## src/rtl/mem_arbiter.sv

```systemverilog
// Two-port round-robin arbiter that serialises cache-line read/write requests
// onto a single valid/ready memory command port, one transaction at a time.
module mem_arbiter #(
  parameter int ADDR_W = 32,
  parameter int DATA_W = 128
) (
  input  logic              clk,
  input  logic              rstn,

  input  logic              r0_req,
  input  logic              r0_we,
  input  logic [ADDR_W-1:0] r0_addr,
  input  logic [DATA_W-1:0] r0_wdata,
  output logic              r0_done,
  output logic [DATA_W-1:0] r0_rdata,

  input  logic              r1_req,
  input  logic              r1_we,
  input  logic [ADDR_W-1:0] r1_addr,
  input  logic [DATA_W-1:0] r1_wdata,
  output logic              r1_done,
  output logic [DATA_W-1:0] r1_rdata,

  output logic              m_valid,
  input  logic              m_ready,
  output logic              m_we,
  output logic [ADDR_W-1:0] m_addr,
  output logic [DATA_W-1:0] m_wdata,
  input  logic              m_rvalid,
  input  logic [DATA_W-1:0] m_rdata,

  output logic              busy
);

  typedef enum logic [1:0] {IDLE, ISSUE, WAIT, RESP} state_t;

  state_t            state;
  state_t            state_nxt;
  logic              last_gnt;
  logic              gnt_id;
  logic              cur_id;
  logic              cur_we;
  logic [ADDR_W-1:0] cur_addr;
  logic [DATA_W-1:0] cur_wdata;
  logic              grant;

  // On contention the port that did not win last time is served.
  always_comb begin
    gnt_id = r1_req;
    if (r0_req && r1_req) begin
      gnt_id = ~last_gnt;
    end
  end

  assign grant = (state == IDLE) && (r0_req || r1_req);

  always_comb begin
    state_nxt = state;
    case (state)
      IDLE:    if (r0_req || r1_req) state_nxt = ISSUE;
      ISSUE:   if (m_ready) state_nxt = cur_we ? RESP : WAIT;
      WAIT:    if (m_rvalid) state_nxt = RESP;
      RESP:    state_nxt = IDLE;
      default: state_nxt = IDLE;
    endcase
  end

  always_ff @(posedge clk or negedge rstn) begin
    if (!rstn) begin
      state <= IDLE;
    end else begin
      state <= state_nxt;
    end
  end

  // last_gnt resets to port 1 so the first contended grant goes to port 0.
  always_ff @(posedge clk or negedge rstn) begin
    if (!rstn) begin
      last_gnt  <= 1'b1;
      cur_id    <= 1'b0;
      cur_we    <= 1'b0;
      cur_addr  <= '0;
      cur_wdata <= '0;
    end else if (grant) begin
      last_gnt  <= gnt_id;
      cur_id    <= gnt_id;
      cur_we    <= gnt_id ? r1_we    : r0_we;
      cur_addr  <= gnt_id ? r1_addr  : r0_addr;
      cur_wdata <= gnt_id ? r1_wdata : r0_wdata;
    end
  end

  always_ff @(posedge clk or negedge rstn) begin
    if (!rstn) begin
      r0_rdata <= '0;
      r1_rdata <= '0;
    end else if ((state == WAIT) && m_rvalid) begin
      if (cur_id) begin
        r1_rdata <= m_rdata;
      end else begin
        r0_rdata <= m_rdata;
      end
    end
  end

  // Every handshake/status output decodes registered state only.
  assign m_valid = (state == ISSUE);
  assign m_we    = cur_we;
  assign m_addr  = cur_addr;
  assign m_wdata = cur_wdata;
  assign r0_done = (state == RESP) && !cur_id;
  assign r1_done = (state == RESP) && cur_id;
  assign busy    = (state != IDLE);

endmodule

```

## config.mk

```make
export PLATFORM = asap7
export DESIGN_NAME = mem_arbiter
export DESIGN_NICKNAME = d
export VERILOG_FILES = /design/src/rtl/mem_arbiter.sv
export SDC_FILE = /design/constraint.sdc
export NUM_CORES = 1
export LEC_CHECK = 0
export BUFFER_PORTS_ARGS = -buffer_cell BUFx3_ASAP7_75t_R
export CORE_AREA = 1 1 29.3 29.5
export CORNER = BC
export DETAILED_ROUTE_END_ITERATION = 8
export DIE_AREA = 0 0 30.3 30.5
export HOLD_SLACK_MARGIN = 8.0
export PLACE_DENSITY = 0.7
export SYNTH_ARGS = -nofsm -noshare
export SYNTH_HDL_FRONTEND = slang
export SYNTH_SLANG_ARGS = --single-unit
```

## constraint.sdc

```tcl
# times in ps, capacitances in fF
create_clock -name clk -period 273 [get_ports clk]
set_clock_uncertainty 20 [all_clocks]
set_input_delay 27.3 -clock clk [delete_from_list [all_inputs] [get_ports clk]]
set_output_delay 27.3 -clock clk [all_outputs]
set_load 3 [all_outputs]
```

Word level (Yosys, flattened, before mapping)
Index checks and enable logic that the tools add are counted.
{ "op_classes": {"magnitude_cmp": 0, "div_mod_pow": 0, "shift": 0, "bitwise_logic": 2, "n_eq_ne": 6, "n_addsub": 0, "muxes": 9, "reduce_logical": 12, "multipliers": 0} }
{ "ops": {"columns": ["cell", "n"], "rows": [
  ["two-way mux 128 bit", 1],
  ["two-way mux 32 bit", 1],
  ["one-hot mux 2 bit (4 select lines)", 1],
  ["two-way mux 2 bit", 3],
  ["logical AND 1 bit", 5],
  ["equality test 2 bit (second input constant)", 2],
  ["!= test 2 x 1 -> 1 bit (second input constant)", 2],
  ["AND reduction 2 bit", 2],
  ["two-way mux 1 bit", 3],
  ["AND reduction 3 bit", 1],
  ["equality test 2 x 1 -> 1 bit (second input constant)", 1],
  ["zero test 2 bit", 1],
  ["!= test 2 bit (second input constant)", 1],
  ["NOT 1 bit", 2],
  ["nonzero test 2 bit", 1],
  ["zero test 1 bit", 1],
  ["logical OR 1 bit", 1]
]} }
{ "totals": {"in_bits": 456, "latch_bits": 0, "regBits": 421, "rom_bits": 0, "mem_count": 0, "ram_bits": 0} }

Longest topological paths before layout
Gate-level depths: netlist of run 1.
{ "depth": {"ltp_word": 3, "depth_mapped": 8, "depth_no_buf": 4} }

Least setup slack after synthesis of run 1
No wires, ideal clock.
{ "synth_timing": {"path_type": "flip-flop to flip-flop", "startpoint": "reg state[1]", "endpoint": "reg r0_rdata[100]", "t_arrival_ps": 167.3, "setup_time_ps": 14.7, "setup_slack_ps": 70.9, "period_less_slack_ps": 202.1, "stages_incl_launch_ff": 7, "cell_sequence": "DFFASRHQNx1 > INVx2 > AND4x1 > BUFx3 > BUFx3 > BUFx3 > AO21x1"} }
{ "synth_between": {"elab_chain_len": 3} }
{ "synth_rtl": {"columns": ["element", "line_no", "text"], "rows": [
  ["start: declaration", "37", "state_t state;"],
  ["start signal: assignment", "72", "state <= state_nxt;"],
  ["equality test 2 bit", "97", "end else if ((state == WAIT) && m_rvalid) begin"],
  ["logical AND 1 bit", "97", null],
  ["AND reduction 2 bit (no line)", null, null],
  ["end signal: assignment", "101", "r0_rdata <= m_rdata;"],
  ["end: declaration", "15", "output logic [DATA_W-1:0] r0_rdata,"]
]} }
No other way between the ends.
A chain may end at the register's enable or synchronous reset.

Worst setup path after layout of run 1
{ "layout_timing": {"startpoint": "reg state[1]", "endpoint": "reg cur_wdata[21] (netlist: m_wdata[21])"} }
{ "layout_between": {"elab_chain_len": 2} }
{ "layout_rtl": {"columns": ["element", "line_no", "text"], "rows": [
  ["zero test 2 bit", "55", "assign grant = (state == IDLE) && (r0_req || r1_req);"],
  ["logical AND 1 bit", "55", null],
  ["end signal: assignment", "89", "cur_wdata <= gnt_id ? r1_wdata : r0_wdata;"],
  ["end: declaration", "44", "logic [DATA_W-1:0] cur_wdata;"]
]} }
No other way between the ends.

==> results.md, run 1 <==
Critical path:
- STA puts the critical path data arrival time at around 330 ps.
- The master of the slowest instance on the critical path is DFFASRHQNx1_ASAP7_75t_R.
- The stage delay of the slowest cell on the critical path is roughly 53 ps.
- The critical path class is flop to flop.
- The sort of element at the start of the critical path is a flop.
- The most repeated library cell on the critical path is BUFx2_ASAP7_75t_R.
- The total buffers and inverters traversed by the critical path is 4.
- The maximum net fanout on the critical path is 77.
- The cell family contributing the most delay on the critical path is buffers and inverters.
- The signal on the critical path passes through BUFx3 > NAND2x2 > AO21x2 > BUFx24 > AOI21x1 > BUFx2 > AOI22x1 > BUFx2.
- STA puts the critical path data required time at between 300 and 400 ps.
- The type of destination of the critical path is a flop.

CTS:
- The clock root buffer master is BUFx8_ASAP7_75t_R.
- The source-to-sink clock delay at the later pin of the worst-skew pair is roughly 72 ps.
- The count of H-tree levels built during CTS is 1.
- In this run the deepest clock path goes through 3 buffers.
- The number of clock buffers added by TritonCTS is 23.
- The clock-pin slew on the worst setup and hold paths is 17 ps.
- The clock net in this run drives a total of approximately 420 sinks.
- TritonCTS built the clock tree.

Floorplan:
- The area of the core region is roughly 800 um2.
- The floorplan has approximately 110 rows.
- The floorplan step set the die height to 30.5 um.
- For this design the top-level I/O count stands at slightly below 900.
- The die outline area is 924 um2.
- The initial core utilization is 0.373.
- From left edge to right edge, the die measures 30.3 um.

Route:
- The total number of vias is 32.0k.
- The via density per instance is 6.30.
- After detailed routing, the average wire length per cell comes to around 2.3 um.
- The detail route stage leaves a number of antenna-violating nets equal to 0.
- For this run, the detailed router's first-pass iteration total came to 4.
- The DRC violation count after routing is 0.
- The number of violations reported at the end of detailed-routing iteration 0 is 744.
- Summed over all layers, the routed wires come to 11600 um.

Global route:
- The global-route congestion overflow total is 0.
- The first global-routing pass estimated around 14000 um of wire.
- The number of global-route vias before repair is around 25k.
- Across every metal layer, demand over resource in global routing totals 0.124.
- Entering global routing, the biggest net connects between 80 and 90 pins.

Pwr:
- Of the total power, the clock network draws 0.114.
- The switching share of power is 0.397.
- The share of total power dissipated in combinational logic is 0.546.
- Cell internal power was estimated by the tool at 9.27 mW.
- The areal power density over the cells is about 30000 nW/um2.
- The maximum vdd drop is between 9 and 10 mV.
- The leakage power is 262 nW.
- The net switching power of the design is about 6.1 mW.
- The share of total power dissipated in sequential elements is 0.340.

Timing:
- The number of max-slew violations in the final report is 0.
- The relative slew slack is 0.190.
- The total negative slack for setup checks is -150 ps.
- The transition time of the tightest slew-check pin is 259 ps.
- Timing would allow up to roughly 3400 MHz.
- The final number of setup-violating endpoints is 21.
- The share of the clock period used by the worst path is 1.07.
- The final setup slack of the worst path is -19.0 ps.
- The hold violation total from the final report came to between 150 and 200.
- The tightest hold path in the finished design has a slack of -55.3 ps.
- Setup repair after global routing left no endpoint under its margin.
- The minimum period implied by the final worst setup slack is 292 ps.

Logic synthesis:
- In this run the cell area of the synthesized design comes to a little under 300 um2.
- The number of warning messages in the yosys log is 1.
- The number of synthesized register bits is between 400 and 500.
- The number of distinct standard cells referenced by the synthesized netlist is 22.
- For this run, the register share of the synthesized area comes to 0.535.
- Synthesis produced a netlist whose cell count is 1989.
- The mean post-synth cell area is about 0.15 um2.

Placed design:
- The detailed placement HPWL is 7160 um.
- Routability-driven placement finished with a final weighted congestion of 0.622.
- Input and output buffers added on the ports amount to just under 900.
- Summing all placed instances gives a cell area of a little under 400 um2.

Hold path:
- The path class of the lowest-slack min-delay path is input port to flop.

Run status:
- The flow ran to the end, but the final reports show violations.
- The final reports fail on hold timing, setup timing.

Final layout:
- The filler cell count in the final layout is 2976.
- For this run, the share of the core covered by cells in the final layout is 0.644.
- After routing the design area is slightly above 500 um2.
- The multi-input combinational cells in the finished layout cover a total of ~100 um2.
- The repair_antennas step left the layout with diodes totalling 0.
- The area growth from synthesis to final layout is 72.7%.
- In the final layout, the share of cells above drive strength 1 is 0.529.
- Summing all flip-flop and latch instances after layout gives 160 um2.
- The final layout contains approximately 5.3k nets.

Flow run:
- Across the run, the number of max-cap violations was 0.
worst register-to-register path: stages, from the launching register on:
cell                     delay (ps)
DFFASRHQNx1_ASAP7_75t_R          53
BUFx3_ASAP7_75t_R                21
NAND2x2_ASAP7_75t_R              10
AO21x2_ASAP7_75t_R               24
BUFx24_ASAP7_75t_R               28
AOI21x1_ASAP7_75t_R              74
BUFx2_ASAP7_75t_R                20
AOI22x1_ASAP7_75t_R               9
BUFx2_ASAP7_75t_R                19
cell usage in the layout, fill, tap and decap left out:
cell	instances
AND2x2_ASAP7_75t_R	2
AND3x1_ASAP7_75t_R	1
AND4x2_ASAP7_75t_R	2
AO21x1_ASAP7_75t_R	257
AO21x2_ASAP7_75t_R	2
AO32x1_ASAP7_75t_R	3
AOI21x1_ASAP7_75t_R	161
AOI22x1_ASAP7_75t_R	161
BUFx12_ASAP7_75t_R	5
BUFx16f_ASAP7_75t_R	20
BUFx2_ASAP7_75t_R	1559
BUFx24_ASAP7_75t_R	5
BUFx3_ASAP7_75t_R	909
BUFx6f_ASAP7_75t_R	26
BUFx8_ASAP7_75t_R	6
DFFASRHQNx1_ASAP7_75t_R	421
INVx1_ASAP7_75t_R	424
INVx2_ASAP7_75t_R	1
INVx3_ASAP7_75t_R	2
INVx4_ASAP7_75t_R	2
INVx5_ASAP7_75t_R	3
NAND2x1_ASAP7_75t_R	161
NAND2x2_ASAP7_75t_R	1
NOR2x1_ASAP7_75t_R	256
OA21x2_ASAP7_75t_R	1
OR3x1_ASAP7_75t_R	3
TIEHIx1_ASAP7_75t_R	421
registers in the layout, indices dropped and copies added, names as in the netlist:
register	cells
cur_id	1
last_gnt	1
m_addr	32
m_wdata	128
m_we	1
r0_rdata	128
r1_rdata	128
state	2
cell families after synthesis:
family / count (synthesis) / synth area share
AOI/OAI and AO/OA: 585 / 0.219
buffers and inverters: 556 / 0.121
and+or+nand+nor: 426 / 0.125
DFF: 421 / 0.535
other: 1 / 0.000147
power by group through the flow:
stage / combinational [mW] / clock, mW / sequential [mW]
after floorplan: 4.70 / 0 / 5.07
after global placement: 7.06 / 0 / 5.22
after detailed placement: 7.11 / 0 / 5.21
after CTS: 7.58 / 1.77 / 5.17
after global routing: 8.65 / 1.83 / 5.27
final: 8.40 / 1.76 / 5.23
area by class of cell:
type,count,share of cell area
clock inverter,7,0.00122
inverter,425,0.0361
clock buffer,34,0.0168
tap,263,0.0149
timing repair buffer,2496,0.386
multi-input combinational,1011,0.199
tie,421,0.0357
sequential,421,0.310
worst paths after layout:
check / cells past startpoint / slack [ps] / end / start
setup reg to reg: 8 / -19 / m_wdata[21]$_DFFE_PN0P_ / state[1]$_DFFE_PN0P_
hold / removal: 3 / -55 / m_wdata[113]$_DFFE_PN0P_ / r0_wdata[113]
setup / recovery: 8 / -19 / m_wdata[21]$_DFFE_PN0P_ / state[1]$_DFFE_PN0P_
max in group asynchronous: 6 / 77 / last_gnt$_DFFE_PN1P_ / rstn
hold reg to reg: 1 / 18 / m_wdata[53]$_DFFE_PN0P_ / m_wdata[53]$_DFFE_PN0P_
min in group asynchronous: 6 / 16 / m_wdata[22]$_DFFE_PN0P_ / rstn
Yosys cell counts:
master	number	area share
AOI21x1_ASAP7_75t_R	161	0.063
OA21x2_ASAP7_75t_R	1	0.00034
BUFx12f_ASAP7_75t_R	33	0.029
INVx1_ASAP7_75t_R	424	0.062
AND3x1_ASAP7_75t_R	1	0.00029
BUFx2_ASAP7_75t_R	42	0.010
AOI22x1_ASAP7_75t_R	161	0.079
OR3x1_ASAP7_75t_R	3	0.00088
NAND2x1_ASAP7_75t_R	161	0.047
NAND2x2_ASAP7_75t_R	1	0.00049
BUFx4f_ASAP7_75t_R	8	0.0031
INVx2_ASAP7_75t_R	1	0.00020
DFFASRHQNx1_ASAP7_75t_R	421	0.53
AND2x2_ASAP7_75t_R	2	0.00059
BUFx4_ASAP7_75t_R	10	0.0034
NOR2x1_ASAP7_75t_R	256	0.075
BUFx3_ASAP7_75t_R	30	0.0088
BUFx6f_ASAP7_75t_R	8	0.0039
AO21x1_ASAP7_75t_R	259	0.076
TIEHIx1_ASAP7_75t_R	1	0.00015
AO32x1_ASAP7_75t_R	3	0.0012
AND4x1_ASAP7_75t_R	2	0.00068
timing repair:
| item | in CTS | in global routing |
|---|---|---|
| hold endpoints to repair | 773 | 285 |
| endpoints found under the setup margin | 0 | 1 |
| setup buffers | 0 | 2 |
| hold buffers | 707 | 848 |
stage by stage:
stage | setup slack, ps | power (mW) | cells | hold slack [ps]
floorplan | 70.9 | 9.77 | 2409 | -18.5
global placement | 40.9 | 12.3 | 3480 | 18.3
detailed placement | 34.3 | 12.3 | 3480 | 18.2
CTS | 24.2 | 14.5 | 4228 | -61.5
global route | 0.829 | 15.7 | 5078 | -60.2
finish | -19.0 | 15.4 | 5078 | -55.3
layer usage:
layer / GRT usage / wire [um] / vias to the layer above
M1: - / - / 11400
M2: 0.261 / 3260 / 16700
M5: 0.0469 / 647 / 10
M7: 0 / 3 / -
M3: 0.231 / 5690 / 3356
M4: 0.0754 / 2010 / 550
M6: 0 / 3 / 2
No activity file was read; power rests on OpenSTA's default activity.
==> run 2: changes to the inputs <==
- clock period: 273 -> 320 ps (I/O delays scaled with it)
==> run 2 against run 1 <==
  * The run ends with hold timing unresolved
  * Maximum frequency is 3.9% lower
  * Utilization hardly changed
  * Final cell count increased by 0.16%
  * Clock power down 9.7%
  * Global-route usage rose by 0.25 points
  * Routed wire length up 2.2%
  * Worst hold slack better by 4.0 ps
  * Flip-flop and latch count unchanged
  * Setup slack improved by 35 ps
  * Clock-buffer cell count is 2 lower
  * Largest cell class unchanged
  * Largest power group unchanged
==> results.md, run 2 (synthesis gave the netlist of run 1 again) <==
Run status:
- The final reports fail on hold timing.
- The flow ran to the end, but the final reports show violations.

Route:
- For this run, design rule violations remaining after detail routing come to 0.
- The count of TritonRoute iterations in the first routing pass is 4.
- The number of violations reported at the end of detailed-routing iteration 0 is 747.
- The detailed-route wire length is between 10000 and 15000 um.
- The count of nets left with antenna violations once routing finished came out at 0.
- The via density per instance is between 6 and 7.
- The detailed router placed 32.2k vias in this run.
- Dividing the detail-routed wire length by the instance count gives between 2 and 2.5 um.

Critical path:
- The type of destination of the critical path is a flop.
- For the worst flop-to-flop path, the logic depth is 10.
- Data on the critical path is required at its endpoint by 362 ps.
- The endpoint of the lowest-slack register-to-register path is m_addr[16]$_DFFE_PN0P_.
- The critical path class is flop to flop.
- The maximum net fanout on the critical path is 21.
- In this run the critical register-to-register path is launched from state[1]$_DFFE_PN0P_.
- Across all register-to-register paths, the minimum setup slack is about 16 ps.
- Data on the critical path arrives at its endpoint at between 300 and 400 ps.
- The worst setup path is launched from a flop.

Timing:
- The tightest hold path in the finished design has a slack of -51.3 ps.
- The number of max-slew violations in the final report was 0.
- Setup repair after global routing left no endpoint under its margin.
- For the pin with the worst max-slew slack, the measured transition is 283 ps.
- The relative slew slack is 0.116.
- The hold violation total from the final report is 160.
- The final number of setup-violating endpoints is 0.
- For the final routed database, the setup TNS stands at 0 ps.
- The share of the clock period used by the worst path is 0.949.
- The highest attainable clock frequency is between 3000 and 4000 MHz.
- For the finished layout, the period the worst path requires is 304 ps.

Placed design:
- Once detailed placement completed, the half-perimeter wirelength came to between 7000 and 8000 um.
- At the end of routability-driven placement, the weighted congestion stood at just over 0.6.
- In this run the tool buffered the top-level ports with 876 buffer cells.

Hold path:
- The worst hold path was traced through 3 stages.
- In this run the worst hold path is classified as input port to flop.
- In this run the most critical hold path is launched from r0_wdata[22].
- The worst hold path terminates at m_wdata[22]$_DFFE_PN0P_.

CTS:
- The number of sinks driven by the clock tree is around 420.
- Clock latency on the worst-skew pair, taken at its later pin, is between 70 and 80 ps.
- The clock passes through at most 3 buffers.
- Post-CTS timing repair inserted 0 buffers for setup.
- In this run the clock root is driven by a BUFx8_ASAP7_75t_R.
- The count of H-tree levels built during CTS is 1.
- The count of cells resized by post-cts repair is 0.
- The count of hold buffers inserted by post-cts repair is 707.
- TritonCTS built the clock tree.
- The number of buffers inserted during clock tree synthesis is 24.
- The clock-pin slew on the worst setup and hold paths is around 18 ps.

Global route:
- The global-route congestion overflow total is 0.
- The maximum number of pins on one net before global-route repair is between 60 and 70.
- The number of global-route vias before repair is ~25k.
- The wire length of the first global-routing pass is around 15000 um.
- The global routing usage summed across all routing layers is 0.126.

Final layout:
- The number of diodes is 0.
- The library cells used most frequently in the layout, excluding fill and tap cells, are 1558 x BUFx2_ASAP7_75t_R, 914 x BUFx3_ASAP7_75t_R, 424 x INVx1_ASAP7_75t_R, 421 x DFFASRHQNx1_ASAP7_75t_R, 421 x TIEHIx1_ASAP7_75t_R.
- The storage element area is 160 um2.
- At the end of the flow the core is filled with cells to 0.644.
- The most common cell after layout, fill and taps aside is BUFx2_ASAP7_75t_R.
- The area occupied by multi-input gates is 103 um2.
- For this run, the post-layout net count is ~5.3k.
- The area growth from synthesis to final layout is 72.7%.
- The filler cell count in the final layout is ~3.2k.
- The share of layout cells above drive strength 1 is 0.530.

Pwr:
- Across the VDD grid, the largest voltage drop is ~8.2 mV.
- Dividing total power by cell area gives a power density of 26900 nW/um2.
- For this design the static power due to leakage is between 200 and 300 nW.

Floorplan:
- The floorplan step defined a core boundary enclosing 801 um2.
- The die outline area is ~920 um2.
- The die height is 30.5 um.
- Measured along the x axis, the die boundary spans roughly 30 um.
- The initial utilization of the core area, before any placement, comes to 0.373.
- The number of standard-cell rows in the floorplan is between 100 and 150.
- The count of pins on the block boundary is 877.

Flow run:
- Max-cap violations in this run came to 0.
==> run 2: routing by layer <==
metal	wire length (um)	vias up	GRT usage
M1	-	11400	-
M2	3320	16900	0.265
M3	5710	3340	0.231
M4	2090	578	0.0775
M5	747	4	0.0558
M6	0	0	0
M7	0	-	0
==> run 2: where the power goes <==
part / leakage [nW] / switching [mW] / internal, mW
clock: 9.76 / 0.769 / 0.819
sequential: 50.2 / 0.898 / 3.58
combinational: 202 / 3.78 / 4.02
==> run 2: how the worst max path moves through the flow <==
stage / start / endpoint
after floorplan: state[1]$_DFFE_PN0P_ / r0_rdata[100]$_DFFE_PN0P_
after global placement: state[0]$_DFFE_PN0P_ / m_wdata[60]$_DFFE_PN0P_
after detailed placement: state[0]$_DFFE_PN0P_ / m_wdata[37]$_DFFE_PN0P_
after CTS: state[0]$_DFFE_PN0P_ / m_wdata[60]$_DFFE_PN0P_
after global routing: state[0]$_DFFE_PN0P_ / m_addr[16]$_DFFE_PN0P_
final: state[1]$_DFFE_PN0P_ / m_addr[16]$_DFFE_PN0P_
==> run 2: per-stage QoR <==
step / total power, mW / cell area [um2] / std cells / worst slack, ps
6_report: 13.9 / 515 / 5086 / 16.2
5_1_grt: 14.2 / 515 / 5086 / 10.4
4_1_cts: 12.7 / 453 / 4235 / 44.2
3_5_place_dp: 10.5 / 392 / 3487 / 70.2
3_3_place_gp: 10.5 / 392 / 3487 / 74.6
2_1_floorplan: 8.34 / 317 / 2409 / 118
==> run 2: final cells by class <==
class / instances / area share
tap: 263 / 0.0149
sequential: 421 / 0.310
inverter: 425 / 0.0361
tie: 421 / 0.0357
multi-input combinational: 1011 / 0.199
clock buffer: 32 / 0.0174
timing repair buffer: 2504 / 0.385
clock inverter: 9 / 0.00229
==> run 2: critical path: stages, from the launching register on <==
cell	delay [ps]
DFFASRHQNx1_ASAP7_75t_R	63
NAND2x2_ASAP7_75t_R	18
AO21x2_ASAP7_75t_R	37
BUFx6f_ASAP7_75t_R	30
BUFx3_ASAP7_75t_R	32
AOI21x1_ASAP7_75t_R	11
BUFx2_ASAP7_75t_R	17
AOI22x1_ASAP7_75t_R	10
BUFx2_ASAP7_75t_R	16
BUFx2_ASAP7_75t_R	13
BUFx2_ASAP7_75t_R	13
==> run 3: changes to the inputs <==
- CORE_AREA: 1 1 29.3 29.5 -> unset
- CORE_ASPECT_RATIO: unset -> 2
- CORE_MARGIN: unset -> 1
- CORE_UTILIZATION: unset -> 40
- DIE_AREA: 0 0 30.3 30.5 -> unset
- PLACE_DENSITY: 0.7 -> 0.73
==> run 3 against run 2 <==
  * Combinational power up 2%
  * Worst hold slack better by 3.7 ps
  * Largest power group unchanged
  * Critical endpoint is now m_wdata[104]$_DFFE_PN0P_
  * Setup slack worse by 2.4 ps
  * Flip-flop and latch count is the same
  * The run still ends with hold timing unresolved
  * Via count rose by 2.9%
  * Clock power is 12% lower
==> results.md, run 3 (synthesis gave the netlist of run 1 again) <==
Run status:
- The run finished, with violations left.
- The final reports fail on hold timing.

Final layout:
- The area growth from synthesis to layout is 72.5%.
- The repair_antennas step left the layout with diodes totalling 0.
- The library cell used most frequently in the layout, excluding fill and tap cells, is BUFx2_ASAP7_75t_R.
- The net total in the final layout is about 5.3k.
- Of the cells placed in the final design, the portion with a size suffix greater than 1 is 0.530.
- Once layout is complete, the utilization of the core stands at 0.697.
- The total non-filler cell area in the finished layout is ~510 um2.
- Once layout is complete, the cells apart from fillers number roughly 5.1k.
- Leaving out fill and tap cells, the most frequent cells in the layout are 1565 x BUFx2_ASAP7_75t_R, 923 x BUFx3_ASAP7_75t_R, 424 x INVx1_ASAP7_75t_R, 421 x DFFASRHQNx1_ASAP7_75t_R, 421 x TIEHIx1_ASAP7_75t_R.

CTS:
- TritonCTS created 20 clock buffers.
- The clock passes through at most 3 buffers.
- In this run the post-CTS setup repair buffer count came out at 0.
- The count of cells resized by post-cts repair is 0.
- In this run the clock root is driven by a BUFx8_ASAP7_75t_R.
- Clock-pin slew was measured on the worst setup and hold paths at 18 ps.
- The source-to-sink clock delay at the later pin of the worst-skew pair is slightly above 70 ps.
- TritonCTS built the clock tree.
- Buffers inserted to repair hold after CTS numbered between 700 and 800.
- CTS built an H-tree with a depth of 1.
- Counting every sink on the clock net gives 421.

Hold path:
- The worst hold path begins at r0_wdata[42].
- The path class of the tightest hold or removal check is input port to flop.

Pwr:
- The internal power is 8.32 mW.
- Power spread over the standard cell area amounts to about 27000 nW/um2.
- The share of total power dissipated in combinational logic is 0.576.
- Summed over all cells, the static leakage comes to between 200 and 300 nW.
- Of the total power, the share spent switching nets is 0.399.
- The maximum vdd drop is roughly 12 mV.
- The share of total power dissipated in the clock network is 0.101.
- The net switching power of the design is ~5.5 mW.
- The share of total power dissipated in sequential elements is 0.322.

Critical path:
- The type of destination of the critical path is a flop.
- The data arrival time of the critical path is around 350 ps.
- STA classifies the critical path startpoint as a flop.
- In this run the worst path has a maximum fanout of 42.
- In this run the critical register-to-register path is launched from state[0]$_DFFE_PN0P_.
- The critical path class is flop to flop.
- The required time at the endpoint of the critical path is about 360 ps.
- The critical path launch point is state[0]$_DFFE_PN0P_.

Route:
- The via density per instance is about 6.5.
- The detailed-route wire length is 12800 um.
- The number of violations reported at the end of detailed-routing iteration 0 is approximately 630.
- The total number of vias is 33.1k.
- The average detailed-routed wire length per instance is about 2.5 um.
- The antenna violation net count after detailed routing is 0.
- The count of TritonRoute iterations in the first routing pass is 6.
- After detailed routing, the number of remaining DRC violations is 0.

Floorplan:
- For this configuration, the core starts out at a cell density of 0.404.
- The floorplan has approximately 140 rows.
- The die covers a little under 900 um2.
- The floorplan step set the die width to 21.3 um.
- After floorplanning, the core was sized to cover about 740 um2.
- The die is 40.6 um tall.
- The count of pins on the block boundary is around 900.

Timing:
- The final number of setup-violating endpoints is 0.
- Based on the critical path, the design can be clocked at up to 3270 MHz.
- The number of max-slew violations in the final report came to 0.
- On the final layout, the worst hold slack is -47.6 ps.
- The total negative slack for setup checks is 0 ps.
- The worst path meets setup with approximately 14 ps of slack.
- Setup repair after global routing left no endpoint under its margin.
- The transition time of the tightest slew-check pin is 215 ps.
- Headroom to the max-slew limit came out at 0.328.
- The clock period could shrink to between 300 and 400 ps.
- The hold violation total from the final report is between 150 and 200.
- Of the available clock period, the critical path in the final layout requires 0.957.

Placed design:
- The worst-case setup slack after placement is about 83 ps.
- Port buffering added approximately 880 buffers.
- The HPWL after detailed placement is about 7500 um.
- The placed instance area is just under 400 um2.
- Once placement completed, the tool counted placed cells totaling 3508.
- The placer's final routability congestion estimate is between 0.6 and 0.7.

Flow run:
- The tool flagged a number of max-cap violations equal to 0.

Global route:
- The global-route congestion overflow total is 0.
- In the global route stage, M2 resource usage came out at 0.270.
- The M4 layer usage reported by global route is 0.122.
- For this run, global-route usage on M3 was measured as 0.263.
- The global routing usage summed across all routing layers is 0.139.
- Entering global routing, the biggest net connects between 90 and 100 pins.
- The peak-usage layer in the global routing report is M2.
- The number of global-route vias before repair is roughly 25k.
- The wire length of the first global-routing pass is 15100 um.
[run 3: cell types whose count changed in the layout (fill, tap and decap cells not counted), moves of 3 or more]
cell,delta
BUFx16f_ASAP7_75t_R,-4
BUFx8_ASAP7_75t_R,-3
BUFx2_ASAP7_75t_R,+7
INVx3_ASAP7_75t_R,+4
INVx5_ASAP7_75t_R,-4
BUFx3_ASAP7_75t_R,+9
BUFx6f_ASAP7_75t_R,-9
[run 3: through the flow]
step / hold WS [ps] / power [mW]
floorplan: -13.8 / 8.34
global placement: 18.3 / 10.5
detailed placement: 18.3 / 10.5
CTS: -54.4 / 12.5
global route: -52.6 / 14.2
finish: -47.6 / 13.8
[run 3: worst paths after layout]
kind	to	slack (ps)	depth (start not counted)
setup / recovery	m_wdata[104]$_DFFE_PN0P_	14	9
hold / removal	m_wdata[42]$_DFFE_PN0P_	-48	3
setup reg to reg	m_wdata[104]$_DFFE_PN0P_	14	9
hold reg to reg	m_wdata[42]$_DFFE_PN0P_	20	1
max in group asynchronous	m_wdata[70]$_DFFE_PN0P_	159	7
min in group asynchronous	m_wdata[31]$_DFFE_PN0P_	16	6
[run 3: layer usage]
metal / wire length [um] / share of wire
M2: 3330 / 0.26
M3: 6080 / 0.48
M4: 2770 / 0.22
M5: 573 / 0.045
M6: 7 / 0.00055
M7: 0 / 0
[run 3: layout make-up]
class,count,area [um2]
Sequential cell,421,160
Multi-Input combinational cell,1011,103
Timing Repair Buffer,2511,198
Inverter,425,18.6
Clock buffer,26,7.30
Tap cell,284,8.28
Clock inverter,10,1.53
Fill cell,2562,224
Tie cell,421,18.4
[run 3: critical path, cell delays in order (launching register included)]
cell and delay (ps):
DFFASRHQNx1_ASAP7_75t_R 65, NAND2x2_ASAP7_75t_R 16, AO21x2_ASAP7_75t_R 33, BUFx6f_ASAP7_75t_R 31, AOI21x1_ASAP7_75t_R 16, BUFx2_ASAP7_75t_R 20, AOI22x1_ASAP7_75t_R 12, BUFx2_ASAP7_75t_R 19
BUFx2_ASAP7_75t_R 12, BUFx2_ASAP7_75t_R 12
[run 3: power by group through the flow]
stage	Sequential [mW]	Clock, mW	Combinational (mW)
floorplan	4.33	0	4.01
global placement	4.43	0	6.03
detailed placement	4.43	0	6.07
CTS	4.39	1.40	6.73
global route	4.50	1.45	8.21
finish	4.47	1.40	7.98
